===== src/rtl/bitwise_alu_pipe.sv =====
// ---------------------------------------------------------------------------
// bitwise_alu_pipe
//
// Pipelined bitwise ALU. One of eight bitwise operations is applied to two
// WIDTH-bit operands; the result plus its zero and parity flags travel
// through a STAGES-deep register pipeline with full backpressure. A chained
// mode substitutes the previous accepted result (the accumulator) for
// operand b.
//
// Handshake semantics (both sides): a beat transfers on a rising edge where
// valid && ready are both 1. A producer holding valid=1 keeps its payload
// stable until the transfer; ready may depend combinationally on the far
// side (in_ready is combinational from out_ready through the pipeline).
//
// Ports:
//   clk         clock, all state updates on the rising edge
//   rst         synchronous active-high reset
//   in_valid    operand beat present
//   in_ready    block accepts the beat this cycle
//   in_a        operand a
//   in_b        operand b (ignored when in_chain=1)
//   in_op       operation select (AND OR XOR NAND NOR XNOR ANDN PASS)
//   in_chain    1 = use the accumulator in place of in_b
//   out_valid   result beat present
//   out_ready   downstream accepts the result
//   out_result  operation result
//   out_zero    1 when out_result == 0
//   out_parity  XOR-reduction of out_result
// ---------------------------------------------------------------------------
module bitwise_alu_pipe #(
    parameter int WIDTH  = 32,
    parameter int STAGES = 2
) (
    input  logic             clk,
    input  logic             rst,
    input  logic             in_valid,
    output logic             in_ready,
    input  logic [WIDTH-1:0] in_a,
    input  logic [WIDTH-1:0] in_b,
    input  logic [2:0]       in_op,
    input  logic             in_chain,
    output logic             out_valid,
    input  logic             out_ready,
    output logic [WIDTH-1:0] out_result,
    output logic             out_zero,
    output logic             out_parity
);

    typedef enum logic [2:0] {
        OP_AND  = 3'b000,
        OP_OR   = 3'b001,
        OP_XOR  = 3'b010,
        OP_NAND = 3'b011,
        OP_NOR  = 3'b100,
        OP_XNOR = 3'b101,
        OP_ANDN = 3'b110,
        OP_PASS = 3'b111
    } op_e;

    // Pipeline state
    logic [STAGES-1:0] valid_q;
    logic [WIDTH-1:0]  res_q [STAGES];
    logic [STAGES-1:0] zero_q;
    logic [STAGES-1:0] par_q;
    logic [WIDTH-1:0]  acc_q;
    logic [WIDTH-1:0]  acc_d;

    // Combinational datapath / control
    logic [STAGES-1:0] load;     // stage i takes new contents this cycle
    logic [WIDTH-1:0]  b_eff;
    logic [WIDTH-1:0]  res_d;
    logic              accept;

    // Stage i can load when it, or any stage downstream of it, has a hole,
    // or when the last stage is being drained. Walking from the output back
    // toward the input gives this without a self-referencing vector.
    always_comb begin
        logic rdy;
        rdy  = out_ready;
        load = '0;
        for (int i = STAGES - 1; i >= 0; i--) begin
            rdy     = rdy || !valid_q[i];
            load[i] = rdy;
        end
    end

    assign in_ready = load[0] && !rst;
    assign accept   = in_valid && in_ready;

    // The accumulator always holds the latest accepted result, so a chained
    // beat directly behind another sees that result with no bubble.
    assign b_eff = in_chain ? acc_q : in_b;

    always_comb begin
        res_d = in_a;
        case (op_e'(in_op))
            OP_AND:  res_d = in_a & b_eff;
            OP_OR:   res_d = in_a | b_eff;
            OP_XOR:  res_d = in_a ^ b_eff;
            OP_NAND: res_d = ~(in_a & b_eff);
            OP_NOR:  res_d = ~(in_a | b_eff);
            OP_XNOR: res_d = ~(in_a ^ b_eff);
            OP_ANDN: res_d = in_a & ~b_eff;
            OP_PASS: res_d = in_a;
            default: res_d = in_a;
        endcase
    end

    assign acc_d = accept ? res_d : acc_q;

    always_ff @(posedge clk) begin
        if (rst) begin
            valid_q <= '0;
            acc_q   <= '0;
            zero_q  <= '1;   // cleared result is zero, so its flag reads 1
            par_q   <= '0;
            for (int i = 0; i < STAGES; i++) begin
                res_q[i] <= '0;
            end
        end else begin
            acc_q <= acc_d;

            // Stage 0: flags are computed once here and only copied later.
            if (load[0]) begin
                valid_q[0] <= accept;
            end
            if (accept) begin
                res_q[0]  <= res_d;
                zero_q[0] <= ~|res_d;
                par_q[0]  <= ^res_d;
            end

            // Stages 1..STAGES-1: pure delay. Payload only moves with a valid
            // beat so an empty stage keeps its last contents.
            for (int i = 1; i < STAGES; i++) begin
                if (load[i]) begin
                    valid_q[i] <= valid_q[i-1];
                    if (valid_q[i-1]) begin
                        res_q[i]  <= res_q[i-1];
                        zero_q[i] <= zero_q[i-1];
                        par_q[i]  <= par_q[i-1];
                    end
                end
            end
        end
    end

    assign out_valid  = valid_q[STAGES-1];
    assign out_result = res_q[STAGES-1];
    assign out_zero   = zero_q[STAGES-1];
    assign out_parity = par_q[STAGES-1];

endmodule


===== config.mk =====
export PLATFORM = asap7
export DESIGN_NAME = bitwise_alu_pipe
export DESIGN_NICKNAME = d
export VERILOG_FILES = /design/src/rtl/bitwise_alu_pipe.sv
export SDC_FILE = /design/constraint.sdc
export NUM_CORES = 1
export LEC_CHECK = 0
export ABC_AREA = 1
export BUFFER_PORTS_ARGS = -buffer_cell BUFx2_ASAP7_75t_R
export CORE_MARGIN = 1
export CORE_UTILIZATION = 55
export CORNER = BC
export CTS_BUF_LIST = BUFx8_ASAP7_75t_R
export DETAILED_ROUTE_END_ITERATION = 10
export PLACE_DENSITY = 0.79
export SYNTH_ARGS = -nofsm -noshare
export SYNTH_HDL_FRONTEND = slang
export SYNTH_SLANG_ARGS = --single-unit

===== constraint.sdc =====
# times in ps, capacitances in fF
create_clock -name clk -period 317 [get_ports clk]
set_clock_uncertainty 15 [all_clocks]
set_input_delay 79.25 -clock clk [delete_from_list [all_inputs] [get_ports clk]]
set_output_delay 79.25 -clock clk [all_outputs]
set_load 0.5 [all_outputs]

==> impl_results.md, run 1 <==
- Routed Antenna Nets: 0
- Total number of vias: 11.1k
- Clock buffer depth: 2
- Fin worst setup slack: 4.11 ps
- Hold Slack: 22.0 ps
- RSZ-0062 raised after global routing: no
- Hold Vio Cnt, Final: 0
- Worst vdd ir: 7.86 mV
- Synthesized flop and latch total: about 100
- CTS tree: built
- NumNets Final: around 1.6k
- Vias in the first global route: 10.4k
- Pwr per Cell Area: 10700 mW/mm^2
- CP arrival: 330 ps
- Most frequent CP cell: XOR2x1
- Register area share after synthesis: 20.5%
- CTS Buf Count: 9
- Setup Crit Path Kind: primary input to flip-flop
- Required @ worst endpoint: 334 ps
- Cts hold-fix bufs: 0
- Ys Warns: 1
- FF+latch area: 29.7 sq um
- DP HPWL: 2.50 mm
- Number of diodes: 0
- Starting DRT DRC Count: 176
- DRT Pass-1 Iters: 4
- Global-route wire length before repair: 4.96 mm
- Htree depth: 3
- Min cycle time layout: 313 ps
- GRT Overall Usage: 11.1%
- Worst-path clk slew: 14 ps
- Syn_area_per_cell: 0.108 sq um
- # clock sinks: between 100 and 150
- Crit path capture type: flip-flop
- Crit path largest cell delay: 23 ps
- Multi-input logic area: 96.5 sq um
- Max-slew violations: 0
- CP Cell Sequence: BUFx2 > INVx6 > BUFx3 > AND2x4 > INVx5 > BUFx3 > NOR2x1 > AOI21x1 > XOR2x2 > XOR2x1 > XOR2x1 > XOR2x1 > XOR2x1 > AOI21x1
- Worst-margin pin slew: 71.6 ps
- Worst setup SP type: primary input
- Fin Setup TNS: 0 ps
- Final Core Density: 65.0%
- Wirelength per Cell: ~1.9 microns
- Starting density of the core: 56.3%
- Slowest CP cell: XOR2x2
- Area of the mapped netlist: 145 sq um
- WP buf/inv: 5
- P&R area growth vs syn: 15.4%
- Final period utilization: 98.7%
- DRC: 0
- Die height: 18.3 microns
- # IOs: about 110
- Fraction of layout cells with a size suffix above 1: 27.8%
- Root Buffer: BUFx8
- Setup Viol. Count Final: 0
- Total global routing overflow: 0
- Synth Instances: between 1k and 1.5k
- Via density: 6.77
- Type of the tightest min-delay check: flip-flop to flip-flop
- Leak pwr: 111 nW
- Crit-path max FO: 13
- Total Wirelength: 3.10 mm
- Largest net degree at the start of global routing: 35
- Number of max-cap violations: 0
- Outcome: complete, no violations
- Post-Place Worst Slack: -52.0 ps
- Mapped Nets: 1412
- Rel. slew slack: just under 80%
- Die ar.: 333 sq um
- Port buffer count: around 110
- Die W: 18.3 microns
- RD Place Congestion: 0.587
- Library cells used by synthesis: 33
- Placement Rows: 59
- Fill cells: ~1.4k
- Top cell family by delay on the critical path: XOR/XNOR gates
- Worst skew pair latency: 43 ps
- Core Footprint: 258 sq um
- Max Fclk: 3.20 GHz
power breakdown:
group	total (W)	internal, W	switching (W)
clock	0.000315	0.000140	0.000175
combinational	0.000892	0.000430	0.000461
sequential	0.000596	0.000560	0.0000359
layer usage:
metal | vias to the layer above | routed length [microns] | GRT usage (%)
M7 | - | 1 | 0
M6 | 2 | 0 | 0
M5 | 2 | 62 | 2.02
M4 | 65 | 364 | 2.30
M3 | 652 | 1510 | 22.8
M2 | 5871 | 1160 | 26.6
M1 | 4513 | - | -
synthesized netlist by cell type, drive strengths merged:
master / count / share of area [%]
INV: 210 / 6.5
NAND2: 174 / 11
NOR2: 171 / 11
OAI21: 146 / 12
AO21: 125 / 7.5
BUF: 115 / 7.3
DFFHQN: 102 / 20
AOI21: 92 / 7.4
AND2: 59 / 3.6
AND3: 36 / 2.2
NAND3: 34 / 3.8
XOR2: 31 / 3.6
NOR3: 24 / 2.6
OR2: 5 / 0.30
OR4: 4 / 0.28
OR5: 4 / 0.32
AND4: 2 / 0.14
AOI22: 2 / 0.20
OA21: 2 / 0.14
AO22: 1 / 0.090
OR3: 1 / 0.060
metrics by stage:
stage	cell area, sq um	power (W)	instances
2_1_floorplan	147	0.00134	1340
3_3_place_gp	162	0.00147	1607
3_5_place_dp	162	0.00148	1607
4_1_cts	164	0.00179	1622
5_1_grt	168	0.00186	1641
6_report	168	0.00180	1641
cell families after synthesis:
| kind of cell | Yosys count | share of synthesized area [%] |
|---|---|---|
| compound gates | 368 | 27.1 |
| xor+xnor | 31 | 3.61 |
| buf+inv | 325 | 13.8 |
| flops | 102 | 20.5 |
| simple gates | 514 | 35.0 |
repair_timing:
item,4_1_cts,5_1_grt
pin swaps,0,26
setup buffers,0,15
resized for setup,5,35
gates cloned,0,4
hold endpoints to repair,0,0
endpoints found under the setup margin,1,1
path summary, 6_finish.rpt:
| kind | endpoint | depth (start not counted) | slack (ps) | from |
|---|---|---|---|---|
| setup / recovery | par_q[0] | 14 | 4 | in_op[2] |
| hold / removal | zero_q[1] | 1 | 22 | zero_q[0] |
| setup reg to reg | par_q[0] | 12 | 37 | acc_q[18] |
| hold reg to reg | zero_q[1] | 1 | 22 | zero_q[0] |
cell type report:
type,instances,area share (%)
Clock buffer,9,0.939
Clock inverter,6,0.287
Tap cell,118,2.05
Timing Repair Buffer,283,15.6
Sequential cell,102,17.7
Inverter,210,5.82
Multi-Input combinational cell,913,57.5
flip-flops by register name, summed over array words and instances, names as in the netlist:
signal,flops
zero_q,2
par_q,2
res_q,64
valid_q,2
acc_q,32
cell usage in the layout (no fill, tap or decap):
cell type and count:
AOI22x1 2, AND2x2 54, OAI21x1 146, AND3x1 34, NAND3x1 34, INVx1 201, INVx2 4, INVx5 1
OR3x2 1, AOI21x1 92, NOR2x1 145, XOR2x1 19, AO22x1 1, AND3x2 1, XOR2x2 12, BUFx4f 6
OR2x2 5, CKINVDCx8 1, BUFx12f 7, BUFx2 104, BUFx3 139, AND4x1 2, OA21x2 2, NOR3x1 24
INVx6 2, BUFx8 9, NAND2x2 10, AND3x4 1, AND2x4 5, DFFHQNx1 102, INVx4 3, NOR2x2 26
AO21x1 125, OR5x1 4, BUFx6f 27, INVx3 4, NAND2x1 164, OR4x1 4
Power figures use the tool's default switching activity.
==> inputs of run 2 (changes only) <==
CORE_ASPECT_RATIO = 1.1   (was unset)
PLACE_DENSITY = 0.77   (was 0.79)
clock period = 335 ps   (was 317 ps; I/O delays follow)
==> impl_results.md, run 2 (synthesized netlist as in run 1, its figures left out) <==
- Length of routed M3 wiring: 1.44 mm (-4.5%)
- M2 wire length: 1.13 mm (-2.8%)
- Wirelength per Cell: 1.83 microns (-3.3%)
- DP HPWL: 2.45 mm (-1.7%)
- Max-slew violations: 0 (unchanged)
- Required @ worst endpoint: 352 ps (+18 ps)
- Max layer used: M5
- RD Place Congestion: 0.572 (-2.6%)
- DRT Pass-1 Iters: 4 (unchanged)
- Total power: 0.00172 W (-4.8%)
- Root Buffer: BUFx8
- Port buffer count: 107 (unchanged)
- Slowest CP cell: AND2x2
- Via density: 6.68 (-1.2%)
- Rel. slew slack: 72.1% (-5.6 points)
- CTS Buf Count: 9 (unchanged)
- Min cycle time layout: 330 ps
- Starting density of the core: 56.2% (-0.10 points)
- Routed Antenna Nets: 0 (unchanged)
- Hold Vio Cnt, Final: 0 (unchanged)
- Biggest regs: res_q x64, acc_q x32
- CP Cell Sequence: BUFx4f > BUFx6f > AND2x2 > OAI21x1 > NAND2x1 > NAND2x1 > NOR2x1 > AOI21x1 > XOR2x1 > XOR2x1 > XOR2x2 > XOR2x1 > XOR2x1 > AOI21x1
- Placed cell areas: 162 sq um (about the same)
- Number of diodes: 0 (unchanged)
- Final Cell Area: 165 sq um (-1.5%)
- Crit-path max FO: 19 (+6)
- Max Fclk: between 3 and 4 GHz
- P&R area growth vs syn: 13.8%
- # IOs: 108 (unchanged)
- Leak pwr: 109 nW (-2.2%)
- Worst setup SP type: primary input
- DRC: 0 (unchanged)
- Clock buffer depth: 2 (unchanged)
- RSZ-0062 raised after global routing: no
- Number of max-cap violations: 0 (unchanged)
- GRT Overall Usage: 10.9% (-0.21 points)
- Most frequent CP cell: XOR2x1
- CTS tree: built
- Total number of vias: 10.8k (-2.4%)
- Largest reg by FF count: res_q
- Total global routing overflow: 0 (unchanged)
- Die W: 17.5 microns (-4.1%)
- Worst-path clk slew: 15 ps (about the same)
- Hold Slack: 20.5 ps (-1.45 ps)
- Fill cells: 1434 (+4.2%)
- Commonest non-fill, non-tap cell in the layout: INVx1
- Largest net degree at the start of global routing: 65 (+86%)
- Pwr per Cell Area: 10400 mW/mm^2 (-3.4%)
- Worst-margin pin slew: 89.4 ps (+17.8 ps)
- Crit path largest cell delay: 29 ps (+5 ps)
- Worst skew pair latency: 43 ps (about the same)
- Top cell family by delay on the critical path: XOR/XNOR gates
- Crit path capture type: flip-flop
- Outcome: complete, no violations
- Worst vdd ir: 8.44 mV (+7.3%)
- WP buf/inv: 2 (-3)
- # clock sinks: 102 (unchanged)
- CP arrival: 347 ps (+17 ps)
- Die height: 19.0 microns (+4.3%)
- Placement Rows: 62 (+5.1%)
- Total Wirelength: 2.96 mm (-4.4%)
- Core Footprint: 259 sq um (+0.18%)
- Global-route wire length before repair: 4.78 mm (-3.5%)
- Fraction of layout cells with a size suffix above 1: 26.7% (-1.1 points)
- M4 WL: 331 microns (-9.1%)
- NumNets Final: 1566 (-1.6%)
- Most frequent cells in the layout: INVx1 (200), NAND2x1 (164), OAI21x1 (146)
- Final period utilization: 98.6%
- Cts hold-fix bufs: 0 (unchanged)
- Starting DRT DRC Count: 140 (-20%)
- Setup Crit Path Kind: primary input to flip-flop
- Number of flip-flops under the largest register name: 64 (unchanged)
- Type of the tightest min-delay check: flip-flop to flip-flop
- Setup Viol. Count Final: 0 (unchanged)
- Htree depth: 3 (unchanged)
- Vias in the first global route: 9940 (-4.0%)
- Die ar.: 333 sq um (about the same)
## run 2: changes by cell type in the layout (fill, tap and decap cells not counted), moves of 3 or more
cell and delta:
AND2x2 +3, AND2x4 -3, BUFx12f -5, BUFx3 -23, BUFx4f -5, BUFx6f +6
INVx3 -3
## run 2: stage by stage
stage	TNS [ps]	util (%)	instances	setup WS, ps
finish	0	63.9	1622	4.80
global route	0	63.9	1622	2.51
CTS	0	63.6	1621	5.65
detailed placement	-53.7	62.5	1606	-40.6
global placement	-49.8	62.5	1606	-36.5
floorplan	-2.82	-	1340	-2.82
## run 2: worst reg2reg max path, stage delays in order (launching register included)
cell and delay, ps:
DFFHQNx1 49, AND2x2 27, OAI21x1 15, NAND2x1 10, NAND2x1 12, NOR2x1 11
AOI21x1 12, XOR2x2 29, XOR2x2 21, XOR2x1 19, XOR2x1 20, XOR2x1 19
AOI21x1 9
## run 2: path summary, 6_finish.rpt
| path | to | slack [ps] | startpoint | cells past startpoint |
|---|---|---|---|---|
| worst min register to register | zero_q[1] | 21 | zero_q[0] | 1 |
| worst max-delay path | par_q[0] | 5 | in_chain | 14 |
| worst max register to register | par_q[0] | 55 | acc_q[18] | 12 |
| worst min-delay path | zero_q[1] | 21 | zero_q[0] | 1 |
## run 2: power by group
part	total [W]	internal (W)	leakage [nW]	switching [W]
clock	0.000319	0.000139	1.93	0.000181
sequential	0.000563	0.000529	16.5	0.0000341
combinational	0.000833	0.000400	90.1	0.000433
total	0.00172	0.00107	109	0.000648
## run 2: repair_timing
action                                  4_1_cts  5_1_grt
setup buffers                                 0        1
endpoints found under the setup margin        0        1
resized for setup                             0       15
## run 2: layout make-up
type	count	area (sq um)	share of cell area (%)
multi-input combinational	913	96.4	58.3
sequential	102	29.7	18.0
timing repair buffer	258	23.3	14.1
inverter	210	9.49	5.74
tap	124	3.62	2.19
clock buffer	9	1.57	0.953
clock inverter	6	1.11	0.670
## run 2: metal layers
layer	GRT usage [%]	up-vias
M5	1.64	0
M2	26.9	5718
M6	0	0
M1	-	4463
M4	1.99	59
M3	22.2	602
M7	0	-
==> inputs of run 3 (changes only) <==
==> constraint.sdc (replaced) <==
# times in ps, capacitances in fF
create_clock -name clk -period 335 [get_ports clk]
set_clock_uncertainty 15 [all_clocks]
set_input_delay 33.5 -clock clk [delete_from_list [all_inputs] [get_ports clk]]
set_output_delay 33.5 -clock clk [all_outputs]
set_load 0.5 [all_outputs]
==> impl_results.md, run 3 (synthesized netlist as in run 1, its figures left out) <==
- Outcome: complete, no violations
- Pwr per Cell Area: 10700 mW/mm^2 (+3.4%)
- CTS Buf Count: 9 (unchanged)
- DRT Pass-1 Iters: 4 (unchanged)
- Max-slew violations: 0 (unchanged)
- Placement Rows: 62 (unchanged)
- Hold Vio Cnt, Final: 0 (unchanged)
- Total number of vias: 10.5k (-3.6%)
- Sw frac: 38.3% (+0.58 points)
- Routed Antenna Nets: 0 (unchanged)
- RR Startpoint: acc_q[29]
- Worst Reg-to-Reg Cells: 13 (+1)
- Wirelength per Cell: 1.92 microns (+5.1%)
- RSZ-0062 raised after global routing: no
- Starting density of the core: 56.2% (unchanged)
- Layer with the highest usage: M2
- GR Util M4: 2.20% (+0.21 points)
- Reg2Reg Capture Point: par_q[0]
- Reg2reg setup slack: 50 ps (-5 ps)
- Sequential Power Share: 34.1% (+1.3 points)
- Setup Viol. Count Final: 0 (unchanged)
- FF+latch area: 29.7 sq um (unchanged)
- CTS tree: built
- Crit-path max FO: 42 (+23)
- Number of flip-flops under the largest register name: 64 (unchanged)
- Setup Crit Path Kind: primary input to flip-flop
- Worst vdd ir: 5.83 mV (-31%)
- Die ar.: 333 sq um (unchanged)
- Switching power: 0.000631 W (-2.6%)
- Clock buffer depth: 2 (unchanged)
- Worst-path clk slew: 15 ps (about the same)
- Worst setup SP type: primary input
- RD Place Congestion: 0.573 (+0.17%)
- # clock sinks: 102 (unchanged)
- Worst Hold End: valid_q[0]
- Largest reg by FF count: res_q
- Hold-critical path depth: 3 (+2)
- Core Footprint: 259 sq um (unchanged)
- P&R area growth vs syn: 5.55%
- Port buffer count: 107 (unchanged)
- Worst-margin pin slew: 152 ps (+63.0 ps)
- Total power: 0.00165 W (-4.1%)
- Crit path capture type: flip-flop
- Max Fclk: 3.45 GHz (+14%)
- M2 wire length: 1.14 mm (+0.53%)
- Commonest non-fill, non-tap cell in the layout: INVx1
- Htree depth: 3 (unchanged)
- Final period utilization: 86.6% (-12 points)
- Global-route wire length before repair: 4.67 mm (-2.3%)
- Fraction of layout cells with a size suffix above 1: 19.8% (-6.9 points)
- Root Buffer: BUFx8
- M3 GRT Util: 20.8% (-1.4 points)
- Starting DRT DRC Count: 198 (+41%)
- NumNets Final: 1454 (-7.2%)
- Clock power share: 19.5% (+0.9 points)
- Largest net degree at the start of global routing: 43 (-34%)
- Required @ worst endpoint: 352 ps (about the same)
- Most frequent cells in the layout: INVx1 (200), NAND2x1 (166), NOR2x1 (156)
- Die W: 17.5 microns (unchanged)
- Total global routing overflow: 0 (unchanged)
- Number of diodes: 0 (unchanged)
- Vias in the first global route: 9518 (-4.2%)
- Via density: 6.92 (+3.5%)
- DRC: 0 (unchanged)
- GRT Overall Usage: 10.7% (-0.21 points)
- Gate power share: 46.4% (-2.2 points)
- Total Wirelength: 2.90 mm (-2.1%)
- Min cycle time layout: 290 ps (-40.0 ps)
- Final Core Density: 59.3% (-4.6 points)
- Grt M2 use: 26.9% (about the same)
- M4 WL: 328 microns (-0.91%)
- CP arrival: 308 ps (-39 ps)
- Rel. slew slack: 52.4% (-20 points)
- Leak pwr: 97.9 nW (-9.8%)
- Biggest regs: res_q x64, acc_q x32
- Length of routed M3 wiring: 1.37 mm (-5.2%)
- DP HPWL: 2.30 mm (-6.1%)
- Type of the tightest min-delay check: primary input to flip-flop
- Number of max-cap violations: 0 (unchanged)
- Worst skew pair latency: 44 ps (about the same)
- Fin worst setup slack: 44.8 ps (+40.0 ps)
- Fill cells: 1458 (+1.7%)
- Die height: 19.0 microns (unchanged)
- Post-Place Worst Slack: 6.63 ps (+47.2 ps)
- Multi-input logic area: 95.5 sq um (-0.97%)
- HP Start: in_valid
- Fin Setup TNS: 0 ps (unchanged)
- Int Power: 0.00102 W (-5.0%)
- # IOs: 108 (unchanged)
==> run 3: changes by cell type in the layout (fill, tap and decap cells not counted), moves of 2 or more <==
| cell | change |
|---|---|
| BUFx6f | -15 |
| NAND2x2 | -2 |
| BUFx12f | -2 |
| INVx3 | +4 |
| NOR2x2 | -13 |
| BUFx3 | -98 |
| INVx6 | -3 |
| NAND2x1 | +2 |
| NOR2x1 | +13 |
| BUFx2 | +3 |
==> run 3: metrics by stage <==
| step | cells | cell area [sq um] | hold slack, ps |
|---|---|---|---|
| floorplan | 1340 | 145 | 19.2 |
| global placement | 1492 | 151 | 21.2 |
| detailed placement | 1492 | 151 | 21.5 |
| CTS | 1511 | 153 | 2.65 |
| global route | 1511 | 153 | 2.15 |
| finish | 1511 | 153 | 3.60 |
==> run 3: cell type report <==
type                            instances  area share, %
Clock buffer                            9           1.03
Timing Repair Buffer                  146           8.20
Inverter                              210           6.16
Multi-Input combinational cell        913           62.3
Sequential cell                       102           19.4
Tap cell                              124           2.36
Clock inverter                          7          0.589
==> run 3: how the worst max path moves through the flow <==
stage	start	to	slack, ps
detailed placement	in_chain	par_q[0]	7
global placement	in_chain	par_q[0]	10
finish	in_chain	par_q[0]	45
global route	in_chain	par_q[0]	36
CTS	acc_q[29]	par_q[0]	52
floorplan	in_chain	par_q[0]	40
==> run 3: power by group through the flow <==
stage | registers (W) | logic (W) | clock network [W]
6_report | 0.000562 | 0.000763 | 0.000321
5_1_grt | 0.000564 | 0.000797 | 0.000335
4_1_cts | 0.000562 | 0.000765 | 0.000321
3_5_place_dp | 0.000577 | 0.000763 | 0
3_3_place_gp | 0.000577 | 0.000756 | 0
2_1_floorplan | 0.000573 | 0.000690 | 0
==> run 3: what timing repair did <==
action / 4_1_cts / 5_1_grt
setup buffers: 0 / 0
hold endpoints to repair: 3 / 0
hold buffers: 3 / 0
resized for setup: 0 / 0
==> run 3: layer usage <==
metal / vias up / share of wire [%]
M1: 4242 / -
M3: 590 / 47
M7: - / 0
M5: 2 / 2.3
M4: 64 / 11
M2: 5555 / 39
M6: 0 / 0
==> run 3: worst max-delay path, cell delays in order <==
cell	delay (ps)
BUFx3	17
BUFx24	24
AND2x2	34
OAI21x1	15
NAND2x1	9
NAND2x1	11
NOR2x1	11
AOI21x1	14
XOR2x2	25
XOR2x1	19
XOR2x1	20
XOR2x1	20
XOR2x1	19
AOI21x1	9
